### config.mk
export PLATFORM = ihp-sg13g2
export DESIGN_NAME = game_state_fsm
export DESIGN_NICKNAME = d
export VERILOG_FILES = /design/src/rtl/game_state_fsm.sv
export SDC_FILE = /design/constraint.sdc
export NUM_CORES = 1
export LEC_CHECK = 0
export BUFFER_PORTS_ARGS = -buffer_cell sg13g2_buf_4
export CELL_PAD_IN_SITES_DETAIL_PLACEMENT = 0
export CELL_PAD_IN_SITES_GLOBAL_PLACEMENT = 1
export CORE_AREA = 17 17 80 83
export CTS_BUF_LIST = sg13g2_buf_16
export CTS_CLUSTER_DIAMETER = 150
export CTS_CLUSTER_SIZE = 4
export DETAILED_ROUTE_END_ITERATION = 12
export DIE_AREA = 0 0 97 100
export PLACE_DENSITY_LB_ADDON = 0.1
export SYNTH_ARGS = -nofsm -noshare
export SYNTH_HDL_FRONTEND = slang
export SYNTH_SLANG_ARGS = --single-unit
### constraint.sdc
create_clock -name clk -period 2.4 [get_ports clk]
set_input_delay 0.12 -clock clk [delete_from_list [all_inputs] [get_ports clk]]
set_output_delay 0.12 -clock clk [all_outputs]
set_load 0.1 [all_outputs]
### src/rtl/game_state_fsm.sv
// Game-flow controller: sequences IDLE/PLAY/PAUSE/WIN/LOSE from buttons, HP levels and an
// optional round timer; latches the outcome and counts wins.
module game_state_fsm #(
  parameter int unsigned BOSS_HP_W   = 10,
  parameter int unsigned PLAYER_HP_W = 2,
  parameter int unsigned NUM_PLAYERS = 1,
  parameter int unsigned TIME_LIMIT  = 0,
  parameter int unsigned TIME_W      = 8,
  parameter int unsigned WIN_CNT_W   = 4
) (
  input  logic                               clk,
  input  logic                               rst,
  input  logic                               start_btn,
  input  logic                               pause_btn,
  input  logic                               sec_tick,
  input  logic [BOSS_HP_W-1:0]               boss_hp,
  input  logic [NUM_PLAYERS*PLAYER_HP_W-1:0] player_hp,
  output logic [2:0]                         game_state,
  output logic [NUM_PLAYERS-1:0]             players_alive,
  output logic [TIME_W-1:0]                  time_left,
  output logic                               state_changed,
  output logic [WIN_CNT_W-1:0]               win_count
);

  typedef enum logic [2:0] {
    StIdle  = 3'd0,
    StPlay  = 3'd1,
    StPause = 3'd2,
    StWin   = 3'd3,
    StLose  = 3'd4
  } state_e;

  localparam logic [TIME_W-1:0]    TimeInit = TIME_W'(TIME_LIMIT);
  localparam bit                   TimerEn  = (TIME_LIMIT != 0);
  localparam logic [WIN_CNT_W-1:0] WinMax   = '1;

  state_e                 r_state, w_state_next;
  logic [NUM_PLAYERS-1:0] r_alive, w_alive;
  logic [TIME_W-1:0]      r_time_left, w_time_next;
  logic                   r_state_changed;
  logic [WIN_CNT_W-1:0]   r_win_count, w_win_next;
  logic                   w_boss_dead;
  logic                   w_party_dead;
  logic                   w_timeout;

  // Per-player liveness straight from the live HP bus, so a death is judged this cycle.
  always_comb begin
    w_alive = '0;
    for (int i = 0; i < NUM_PLAYERS; i++) begin
      w_alive[i] = |player_hp[i*PLAYER_HP_W +: PLAYER_HP_W];
    end
  end

  assign w_boss_dead  = (boss_hp == '0);
  assign w_party_dead = (w_alive == '0);
  assign w_timeout    = TimerEn && (r_time_left == '0);

  always_comb begin
    w_state_next = r_state;
    unique case (r_state)
      StIdle: begin
        if (start_btn) w_state_next = StPlay;
      end
      StPlay: begin
        if (w_boss_dead)       w_state_next = StWin;
        else if (w_party_dead) w_state_next = StLose;
        else if (w_timeout)    w_state_next = StLose;
        else if (pause_btn)    w_state_next = StPause;
      end
      StPause: begin
        if (pause_btn) w_state_next = StPlay;
      end
      StWin, StLose: begin
        if (start_btn) w_state_next = StIdle;
      end
      default: w_state_next = StIdle;
    endcase
  end

  always_comb begin
    w_time_next = r_time_left;
    if (r_state == StIdle && start_btn) begin
      w_time_next = TimeInit;
    end else if (r_state == StPlay && TimerEn && sec_tick && r_time_left != '0) begin
      w_time_next = r_time_left - 1'b1;
    end
  end

  always_comb begin
    w_win_next = r_win_count;
    if (w_state_next == StWin && r_state != StWin && r_win_count != WinMax) begin
      w_win_next = r_win_count + 1'b1;
    end
  end

  always_ff @(posedge clk) begin
    if (rst) begin
      r_state         <= StIdle;
      r_alive         <= '0;
      r_time_left     <= TimeInit;
      r_state_changed <= 1'b0;
      r_win_count     <= '0;
    end else begin
      r_state         <= w_state_next;
      r_alive         <= w_alive;
      r_time_left     <= w_time_next;
      r_state_changed <= (w_state_next != r_state);
      r_win_count     <= w_win_next;
    end
  end

  assign game_state    = r_state;
  assign players_alive = r_alive;
  assign time_left     = r_time_left;
  assign state_changed = r_state_changed;
  assign win_count     = r_win_count;

endmodule
# Word level (Yosys, flattened, before mapping)
# Cells that the tools add are included.
# classes
reduce_logical	6
bitwise_logic	0
eq_ne	8
n_addsub	1
div_mod_pow	0
n_lt_le_gt_ge	0
n_mul	0
mux	7
shift	0
# op_table
op	count
$mux W3	6
$pmux W3 S4	1
$logic_not A10 Y1	1
$eq A3 B2 Y1 const B	3
$add A4 B1 Y4 const B	1
$ne A4 B4 Y1 const B	1
$reduce_or A2 Y1	2
$eq A3 B1 Y1 const B	1
$eq A3 B3 Y1 const B	1
$logic_not A3 Y1	1
$ne A3 B2 Y1 const B	1
$ne A3 B3 Y1	1
$logic_and A1 B1 Y1	2
# totals
ram_bits	0
elab_cells	26
romBits	0
latch_bits	0
ff_bits	9
output_inout_bits	17
n_memories	0
inputBits	17

# Longest topological paths before layout
# Gate-level depths: netlist (run 1).
# logic_depth
ltp_word	7
depth_mapped	5
depth_no_buf	4

# Worst setup path after synthesis (run 1)
# No wires, ideal clock.
# synth_timing
path_type	register to register
from	register r_state[0] (netlist: game_state[0])
to	register r_win_count[2] (netlist: win_count[2])
path_buffers	0
setup_ns	0.118
period_less_slack_ns	1.242
path_stages_with_launch	5
required_time_ns	2.282
setup_slack_ns	1.158
t_arrival_ns	1.124
path_cell_list	dfrbpq_1 > nand2b_1 > nor3_2 > nand3_1 > mux2_1
# synth_between
elab_chain_len	7
word_cells_on_any_way	17
cone_classes	eq/ne: 6; mux: 7; reduce/logical: 4
# synth_lines
item	line_no	text
start, declared	37	state_e r_state, w_state_next;
start signal, assigned	98	r_state <= StIdle;
start signal, assigned	104	r_state <= w_state_next;
$mux W3	68	else if (pause_btn) w_state_next = StPause;
$mux W3	66	else if (w_party_dead) w_state_next = StLose;
$mux W3	65	if (w_boss_dead) w_state_next = StWin;
$pmux W3 S4	60	unique case (r_state)
$eq A3 B2 Y1	91	if (w_state_next == StWin && r_state != StWin && r_win_count != WinMax) begin
$logic_and A1 B1 Y1 (*) (2 in series)	91	
end signal, assigned	108	r_win_count <= w_win_next;
end, declared	41	logic [WIN_CNT_W-1:0] r_win_count, w_win_next;
# Mark *: on every way between the ends. The rest lies on a longest branch, timed or not.
# A chain may end at the register's enable or synchronous reset.

# Final worst setup path (run 1)
# layout_timing
from	input boss_hp[8]
to	register r_win_count[2] (netlist: win_count[2])
# layout_between
elab_chain_len	6
# layout_lines
item	line_no	text
start, declared	16	input logic [BOSS_HP_W-1:0] boss_hp,
$logic_not A10 Y1	54	assign w_boss_dead = (boss_hp == '0);
$mux W3	65	
$pmux W3 S4	60	
$eq A3 B2 Y1	91	
$logic_and A1 B1 Y1 (2 in series)	91	
# Every way passes these cells.

==> summary.md, run 1 <==
| Metric | Value |
|---|---|
| Max Freq | `0.978 GHz` |
| Worst Max-Slew Pin Slew | `200 ps` |
| Unrepaired setup endpoints after global routing | `false` |
| Mapped Area | `0.00104 sq mm` |
| Number of CTS-inserted buffers | `3` |
| Switching fraction of total power | `0.210` |
| Crit Path Max Fanout | `6` |
| Max-slew headroom at the worst pin | `0.920` |
| Fin. Hold Viols | `0` |
| Crit share post-route | `0.426` |
| Post-DP HPWL | `1.86 mm` |
| YS warnings | `1` |
| Leak | `143 nW` |
| Vias | `541` |
| Setup_tns | `0 ps` |
| Bufs on Longest Clock Path | `2` |
| Endpoints failing setup | `0` |
| Syn avg cell area | `14.1 sq um` |
| Post-CTS Resized | `0` |
| Mapped Cells | `74` |
| Post-synth cell types | `22` |
| Post-synthesis sequential area ratio | `0.423` |
| Pre-antenna DRT Iters | `3` |
| Worst min path class | `primary input to register` |
| Via-to-Cell Ratio | `4.92` |
| Sw power | `0.110 mW` |
| Skew final | `1.55 ps` |
| Peak supply drop | `1030 uV` |
| Reg power frac | `0.404` |
| Final antenna-violating net count | `0` |
| Core ar. | `0.00377 sq mm` |
| Reg clk slew, reported paths | `20 ps` |
| Antenna violations before repair | `0` |
| Most common cell in the netlist | `buf_1` |
| Internal Power | `0.415 mW` |
| CTS tree | `done` |
| Maxcap violations | `0` |
| Largest net degree at the start of global routing | `9` |
| Power share of the combinational group | `0.152` |
| WL final | `2.23 mm` |
| Die area | `0.00970 sq mm` |
| DRC violations left | `0` |
| Die Y | `100 um` |
| Top cell type's share of synthesized area | `0.423` |
| Row cnt | `16` |
| Ys flop type | `dfrbpq_1` |
| Synth-to-Final Area Change | `52.5%` |
| Post-CTS Repair Setup Buffers | `0` |
| Placed Cells | `106` |
| Count of pins over their slew limit | `0` |
| Setup crit end kind | `register` |
| CTS H-tree depth | `1` |
| # clock sinks | `9` |
| Setup Crit Path Kind | `primary input to register` |
| Synth top area cells | `dfrbpq_1 (42%), a21oi_1 (7.0%), buf_1 (7.0%)` |
| Max-fanout violation count | `0` |
| Post-synth top cells | `buf_1 (10), dfrbpq_1 (9), a21oi_1 (8), nor2_1 (8), o21ai_1 (7)` |
| Share of cells above drive strength 1 | `0.264` |
| Tmin final | `1020 ps` |
| IO Port Bufs | `24` |
| Critical Path RT | `2400 ps` |
| Post-DR wirelength/cell | `20.3 um` |
| CTS Hold Bufs | `0` |
| Vias in the first global route | `583` |
| N_taps | `0` |
| Non-filler instance count after layout | `110` |
| Core Util, Final | `0.422` |
| #FFs+latches synth | `9` |
| CTS root buf | `buf_16` |
| Gr ovfl total | `0` |
| Yosys top cell by area | `dfrbpq_1` |
| Crit path launch type | `primary input` |
| Clock Latency Late Sink | `120 ps` |
| Overall die width | `97 um` |
| Routability congestion estimate | `0.559` |
| P per Cell Area | `330 mW/mm^2` |
| Total GRT Usage | `0.0357` |
| Clock network power share | `0.445` |
| WP data arrival | `1020 ps` |
| Status | `finished clean` |
| Reg2Reg Setup Slack | `1430 ps` |
| # IOs | `34` |
| First-pass GRT wire length | `3.55 mm` |
| Initial Util | `0.276` |
| Number of antenna diodes | `0` |
| 1st-iter DRT viols | `22` |
| # nets final | `128` |
[final timing paths]
kind / startpoint / endpoint / cells after the start
worst max-delay path: boss_hp[8] / win_count[2]$_SDFFE_PP0P_ / 6
worst min-delay path: rst / players_alive$_SDFF_PP0_ / 2
worst max register to register: game_state[0]$_SDFF_PP0_ / win_count[2]$_SDFFE_PP0P_ / 4
worst min register to register: win_count[0]$_SDFFE_PP0P_ / win_count[0]$_SDFFE_PP0P_ / 2
[metrics by stage]
| stage | area (sq um) | hold slack, ps | setup slack [ps] | total power [mW] |
|---|---|---|---|---|
| floorplan | 1150 | 259 | 1160 | 0.272 |
| global placement | 1450 | 275 | 1240 | 0.293 |
| detailed placement | 1450 | 276 | 1240 | 0.293 |
| finish | 1590 | 149 | 1380 | 0.525 |
| global route | 1590 | 152 | 1300 | 0.543 |
| CTS | 1590 | 147 | 1370 | 0.528 |
[per-layer routing]
layer / vias up / routed length, um / GRT usage
Metal1: 308 / - / -
Metal2: 233 / 1070 / 0.0826
Metal3: 0 / 1160 / 0.0627
Metal4: 0 / 0 / 0
Metal5: - / 0 / 0
[critical path, cell delays in order]
cell	delay, ps
buf_4	60
or4_1	210
nor4_2	200
buf_1	180
nand3_1	110
mux2_1	150
[cell type report]
cell class                      instances  area, sq um
Inverter                                4         21.8
Fill cell                             255         2180
Tie cell                               17          123
Sequential cell                         9          441
Clock buffer                            3          136
Timing Repair Buffer                   27          370
Clock inverter                          1         5.44
Multi-Input combinational cell         49          494
[logic make-up (layout without fill, tap and decap cells)]
family          Yosys count  in the layout  synth area share
mux                       2              2            0.0348
buf+inv                  14             35            0.0904
simple gates             32             32             0.308
compound gates           15             15             0.130
other cells               2             17            0.0139
flops                     9              9             0.423
[state kept, by name (all words and copies together), names as in the netlist]
| signal | count |
|---|---|
| state_changed | 1 |
| game_state | 3 |
| win_count | 4 |
| players_alive | 1 |
[power groups by stage]
stage / registers (mW) / logic, mW / clock network (mW)
final: 0.212 / 0.0797 / 0.234
after global placement: 0.214 / 0.0791 / 0
after CTS: 0.212 / 0.0792 / 0.237
after global routing: 0.213 / 0.0843 / 0.246
after detailed placement: 0.214 / 0.0791 / 0
after floorplan: 0.230 / 0.0419 / 0
[cell usage in the layout (no fill, tap or decap), types with 2 or more instances in the layout]
cell type / instances
nand3_1: 3
inv_1: 5
tiehi: 9
nor2_1: 8
or4_1: 2
mux2_1: 2
nor3_1: 4
a21oi_1: 8
o21ai_1: 7
tielo: 8
buf_1: 3
buf_4: 24
nand3b_1: 2
nor2b_1: 3
buf_16: 3
or2_1: 2
nand2_1: 2
dfrbpq_1: 9
Power figures use the tool's default switching activity.
==> run 2, diff against run 1 <==
- clock period: 2.4 -> 1 ns (I/O delays scaled with it)
==> summary.md, run 2 (synthesized netlist as in run 1, its figures left out) <==
| Metric | Value |
|---|---|
| # clock sinks | `9 (unchanged)` |
| Post-Place Worst Slack | `27.8 ps (-1210 ps)` |
| Synth-to-Final Area Change | `55.5%` |
| Largest net degree at the start of global routing | `9 (unchanged)` |
| First-pass GRT wire length | `3.46 mm (-2.4%)` |
| # IOs | `34 (unchanged)` |
| Setup Crit Path Kind | `register to register` |
| DRC violations left | `0 (unchanged)` |
| Metal3 wire length | `1.07 mm (-8.1%)` |
| WP data arrival | `860 ps (-160 ps)` |
| Max-fanout violation count | `0 (unchanged)` |
| Most common cell after layout, fill and taps aside | `buf_4` |
| Skew final | `1.40 ps (-0.147 ps)` |
| Placed Cells | `109 (+2.8%)` |
| Initial Util | `0.276 (unchanged)` |
| Pre-antenna DRT Iters | `3 (unchanged)` |
| Dpl cell area | `0.00148 sq mm (+2.1%)` |
| Post-DP HPWL | `1.85 mm (-0.92%)` |
| Reg area | `448 sq um (+1.6%)` |
| Wl on Metal2 | `1.12 mm (+5.0%)` |
| Core ar. | `0.00377 sq mm (unchanged)` |
| Non-filler instance count after layout | `113 (+2.7%)` |
| Total GRT Usage | `0.0347 (-0.00100)` |
| Endpoints failing setup | `0 (unchanged)` |
| Max Freq | `1.17 GHz` |
| Max reg flops | `4 (unchanged)` |
| Worst Path Buf+Inv | `0 (-2)` |
| Number of antenna diodes | `0 (unchanged)` |
| Bufs on Longest Clock Path | `2 (unchanged)` |
| Reg clk slew, reported paths | `20 ps (about the same)` |
| Post-DR wirelength/cell | `19.4 um (-4.3%)` |
| # nets final | `131 (+2.3%)` |
| CTS H-tree depth | `1 (unchanged)` |
| Largest stage delay, worst path | `220 ps (about the same)` |
| Worst min path class | `primary input to register` |
| CTS root buf | `buf_16` |
| Clock Latency Late Sink | `120 ps (about the same)` |
| Crit Path Max Fanout | `8 (+2)` |
| Row cnt | `16 (unchanged)` |
| N_taps | `0 (unchanged)` |
| IO Port Bufs | `24 (unchanged)` |
| Max-slew headroom at the worst pin | `0.940 (+0.0198)` |
| Peak supply drop | `3810 uV (+270%)` |
| Antenna violations before repair | `0 (unchanged)` |
| Most frequent cells in the layout | `buf_4 (24), tiehi (9), nor2_1 (8), a21oi_1 (8), tielo (8)` |
| Final antenna-violating net count | `0 (unchanged)` |
| Layout fillers | `238 (-6.7%)` |
| Count of pins over their slew limit | `0 (unchanged)` |
| Via-to-Cell Ratio | `4.62 (-6.1%)` |
| P per Cell Area | `781 mW/mm^2 (+140%)` |
| Multi-input gate area | `494 sq um (unchanged)` |
| Status | `finished clean` |
| Routability congestion estimate | `0.554 (-0.84%)` |
| Total power | `1.27 mW (+140%)` |
| Post-CTS Resized | `0 (unchanged)` |
| Die Y | `100 um (unchanged)` |
| Delay-heaviest family, CP | `simple AND/OR/NAND/NOR gates` |
| Share of cells above drive strength 1 | `0.301 (+0.0372)` |
| 1st-iter DRT viols | `20 (-9.1%)` |
| Crit path launch type | `register` |
| Critical Path RT | `1000 ps (-1400 ps)` |
| Worst Max-Slew Pin Slew | `151 ps (-49.6 ps)` |
| Vias in the first global route | `544 (-6.7%)` |
| Gr ovfl total | `0 (unchanged)` |
| Final Cell Area | `0.00162 sq mm (+1.9%)` |
| Setup crit end kind | `register` |
| CTS Hold Bufs | `0 (unchanged)` |
| Post-CTS Repair Setup Buffers | `0 (unchanged)` |
| Unrepaired setup endpoints after global routing | `false` |
| Leak | `145 nW (+1.9%)` |
| Metal4 wire len | `4 um (+4 um)` |
| WL final | `2.20 mm (-1.7%)` |
| Die area | `0.00970 sq mm (unchanged)` |
| CTS tree | `done` |
| Number of CTS-inserted buffers | `3 (unchanged)` |
| Critical Path Slowest Stage Cell | `dfrbpq_2` |
| Post-route setup slack | `147 ps (-1230 ps)` |
| Vias | `522 (-3.5%)` |
| Fin. Hold Viols | `0 (unchanged)` |
| Tmin final | `853 ps` |
| Maxcap violations | `0 (unchanged)` |
| Overall die width | `97 um (unchanged)` |
| Crit share post-route | `0.853` |
| Crit path cell chain | `nand2b_1 -> nor3_2 -> nand3_1 -> mux2_1` |
run 2: cell count changes in the layout (fill, tap and decap cells not counted), sizes merged:
cell	delta
buf	+3
run 2: cell type report:
class | instances | share of cell area
clock buffer | 3 | 0.0839
timing repair buffer | 30 | 0.243
clock inverter | 1 | 0.00336
tie | 17 | 0.0761
inverter | 4 | 0.0134
sequential | 9 | 0.276
multi-input combinational | 49 | 0.304
run 2: final timing paths:
| check | startpoint | endpoint | slack [ps] | cells after the start |
|---|---|---|---|---|
| worst max-delay path | game_state[0]$_SDFF_PP0_ | win_count[2]$_SDFFE_PP0P_ | 150 | 4 |
| worst min-delay path | rst | game_state[2]$_SDFF_PP0_ | 70 | 2 |
| worst max register to register | game_state[0]$_SDFF_PP0_ | win_count[2]$_SDFFE_PP0P_ | 150 | 4 |
| worst min register to register | win_count[0]$_SDFFE_PP0P_ | win_count[0]$_SDFFE_PP0P_ | 300 | 2 |
run 2: through the flow:
stage	setup TNS, ps	hold WS [ps]	utilization
after floorplan	-30.3	189	-
after global placement	0	199	0.392
after detailed placement	0	200	0.392
after CTS	0	70.0	0.430
after global routing	0	74.4	0.430
final	0	72.8	0.430
run 2: worst reg2reg max path, delay by kind of cell (launching register included):
kind | cells | stage delay [ps]
DFF | 1 | 220
muxes | 1 | 150
and+or+nand+nor | 3 | 370
run 2: power breakdown:
| part | internal [mW] | switching (mW) | total (mW) |
|---|---|---|---|
| Clock | 0.439 | 0.125 | 0.564 |
| Combinational | 0.0567 | 0.136 | 0.192 |
| Sequential | 0.504 | 0.00663 | 0.511 |
| Total | 1.00 | 0.268 | 1.27 |
run 2: per-layer routing:
layer   share of wire  GRT usage  up-vias
Metal1              -          -      316
Metal3           0.49     0.0573        2
Metal2           0.51     0.0852      204
Metal4         0.0018          0        0
Metal5              0          0        -
==> run 3, diff against run 2 <==
- CORE_AREA: 17 17 80 83 -> 18 18 81 84
- DIE_AREA: 0 0 97 100 -> 0 0 99 102
==> summary.md, run 3 (synthesized netlist as in run 1, its figures left out) <==
| Metric | Value |
|---|---|
| Row cnt | `17 (+1)` |
| WL final | `2.42 mm (+10%)` |
| Post-CTS Resized | `0 (unchanged)` |
| Setup_tns | `0 ps (unchanged)` |
| Placed Cells | `109 (unchanged)` |
| Max-slew headroom at the worst pin | `0.937 (-0.00329)` |
| Fin. Hold Viols | `0 (unchanged)` |
| Die area | `0.0101 sq mm (+4.1%)` |
| Post-DR wirelength/cell | `21.4 um (+10%)` |
| CTS tree | `done` |
| 1st-iter DRT viols | `30 (+50%)` |
| Max Freq | `1.13 GHz (-3.6%)` |
| Leak | `158 nW (+9.0%)` |
| Metal4 Resource Use GR | `0 (unchanged)` |
| Most frequent cells in the layout | `buf_4 (24), tiehi (9), nor2_1 (8), a21oi_1 (8), tielo (8)` |
| Vias in the first global route | `575 (+5.7%)` |
| Metal2 Usage GRT | `0.102 (+0.0172)` |
| Post-DP HPWL | `2.11 mm (+14%)` |
| IO Port Bufs | `24 (unchanged)` |
| Gr ovfl total | `0 (unchanged)` |
| Largest net degree at the start of global routing | `9 (unchanged)` |
| Post-CTS Repair Setup Buffers | `0 (unchanged)` |
| Metal3 Use GR | `0.0476 (-0.00978)` |
| # nets final | `131 (unchanged)` |
| Maxcap violations | `0 (unchanged)` |
| Largest stage delay, worst path | `200 ps (-20 ps)` |
| Most common cell after layout, fill and taps aside | `buf_4` |
| Core ar. | `0.00401 sq mm (+6.2%)` |
| Total GRT Usage | `0.0361 (+0.00143)` |
| Max reg flops | `4 (unchanged)` |
| Critical Path Slowest Stage Cell | `dfrbpq_2` |
| WP data arrival | `890 ps (+30 ps)` |
| Register-to-Register Path Depth | `4 (unchanged)` |
| Status | `finished clean` |
| Post-Place Worst Slack | `45.1 ps (+17.3 ps)` |
| CTS Hold Bufs | `0 (unchanged)` |
| Worst min path class | `primary input to register` |
| Setup Crit Path Kind | `register to register` |
| Final antenna-violating net count | `0 (unchanged)` |
| # IOs | `34 (unchanged)` |
| Worst Max-Slew Pin Slew | `159 ps (+8.24 ps)` |
| Non-filler instance count after layout | `113 (unchanged)` |
| Crit path launch type | `register` |
| Critical Path RT | `1000 ps (about the same)` |
| Overall die width | `99 um (+2.1%)` |
| Final Cell Area | `0.00162 sq mm (+0.11%)` |
| Worst Path Buf+Inv | `0 (unchanged)` |
| Post-route setup slack | `115 ps (-31.4 ps)` |
| P per Cell Area | `780 mW/mm^2 (-0.12%)` |
| Hold Crit Depth | `2 (unchanged)` |
| Count of pins over their slew limit | `0 (unchanged)` |
| Layout fillers | `268 (+13%)` |
| CTS root buf | `buf_16` |
| First-pass GRT wire length | `3.95 mm (+14%)` |
| Pre-antenna DRT Iters | `4 (+1)` |
| Initial Util | `0.260 (-0.0163)` |
| CTS H-tree depth | `1 (unchanged)` |
| Setup crit end kind | `register` |
| Crit path depth | `4 (unchanged)` |
| Max-fanout violation count | `0 (unchanged)` |
| Reg area | `448 sq um (unchanged)` |
| Skew final | `0.822 ps (-0.581 ps)` |
| Core Util, Final | `0.405 (-0.0248)` |
| Peak supply drop | `4740 uV (+25%)` |
| Share of cells above drive strength 1 | `0.310 (+0.00885)` |
| Via-to-Cell Ratio | `4.83 (+4.6%)` |
| Number of antenna diodes | `0 (unchanged)` |
| Reg clk slew, reported paths | `20 ps (about the same)` |
| Crit Path Max Fanout | `6 (-2)` |
| Synth-to-Final Area Change | `55.7%` |
| Antenna violations before repair | `0 (unchanged)` |
| # clock sinks | `9 (unchanged)` |
| Crit share post-route | `0.885 (+0.0314)` |
| DRC violations left | `0 (unchanged)` |
| Dpl cell area | `0.00148 sq mm (+0.12%)` |
| Die Y | `102 um (+2.0%)` |
| Top Usage Layer GRT | `Metal2` |
| Unrepaired setup endpoints after global routing | `false` |
| Bufs on Longest Clock Path | `2 (unchanged)` |
| Clock Latency Late Sink | `120 ps (about the same)` |
| Number of CTS-inserted buffers | `3 (unchanged)` |
| Endpoints failing setup | `0 (unchanged)` |
| Crit path cell chain | `nand2b_1 -> nor3_2 -> nand3_1 -> mux2_1` |
| Multi-input gate area | `494 sq um (unchanged)` |
| N_taps | `0 (unchanged)` |
| Delay-heaviest family, CP | `simple AND/OR/NAND/NOR gates` |
| Routability congestion estimate | `0.456 (-18%)` |
| Vias | `546 (+4.6%)` |
| Reg2Reg Setup Slack | `120 ps (-30 ps)` |
| Tmin final | `885 ps (+31.4 ps)` |
run 3: worst reg2reg max path, stage by stage, from the launching register on:
cell and delay, ps:
dfrbpq_2 200, nand2b_1 120, nor3_2 150, nand3_1 140, mux2_1 160
run 3: layout make-up:
| class | count | area share |
|---|---|---|
| Clock buffer | 3 | 0.0838 |
| Clock inverter | 1 | 0.00335 |
| Inverter | 4 | 0.0134 |
| Multi-Input combinational cell | 49 | 0.304 |
| Sequential cell | 9 | 0.276 |
| Tie cell | 17 | 0.0760 |
| Timing Repair Buffer | 30 | 0.244 |
run 3: layer usage:
metal   part of all wire  wire length (um)  vias up
Metal1                 -                 -      319
Metal2              0.61              1480      223
Metal3              0.38               924        4
Metal4            0.0054                13        0
Metal5                 0                 0        -
run 3: per-stage QoR:
| step | power (mW) | hold slack [ps] |
|---|---|---|
| CTS | 1.28 | 70.4 |
| global placement | 0.708 | 197 |
| floorplan | 0.654 | 189 |
| global route | 1.31 | 80.6 |
| detailed placement | 0.709 | 197 |
| finish | 1.27 | 73.1 |
run 3: power breakdown:
part           internal (mW)  switching, mW
clock network          0.439          0.123
registers              0.504        0.00455
logic                 0.0572          0.140
total                   1.00          0.267
run 3: worst paths after layout:
| check | to | start |
|---|---|---|
| max | win_count[2]$_SDFFE_PP0P_ | game_state[2]$_SDFF_PP0_ |
| min | players_alive$_SDFF_PP0_ | rst |
| min reg2reg | win_count[0]$_SDFFE_PP0P_ | win_count[0]$_SDFFE_PP0P_ |
| max reg2reg | win_count[2]$_SDFFE_PP0P_ | game_state[2]$_SDFF_PP0_ |
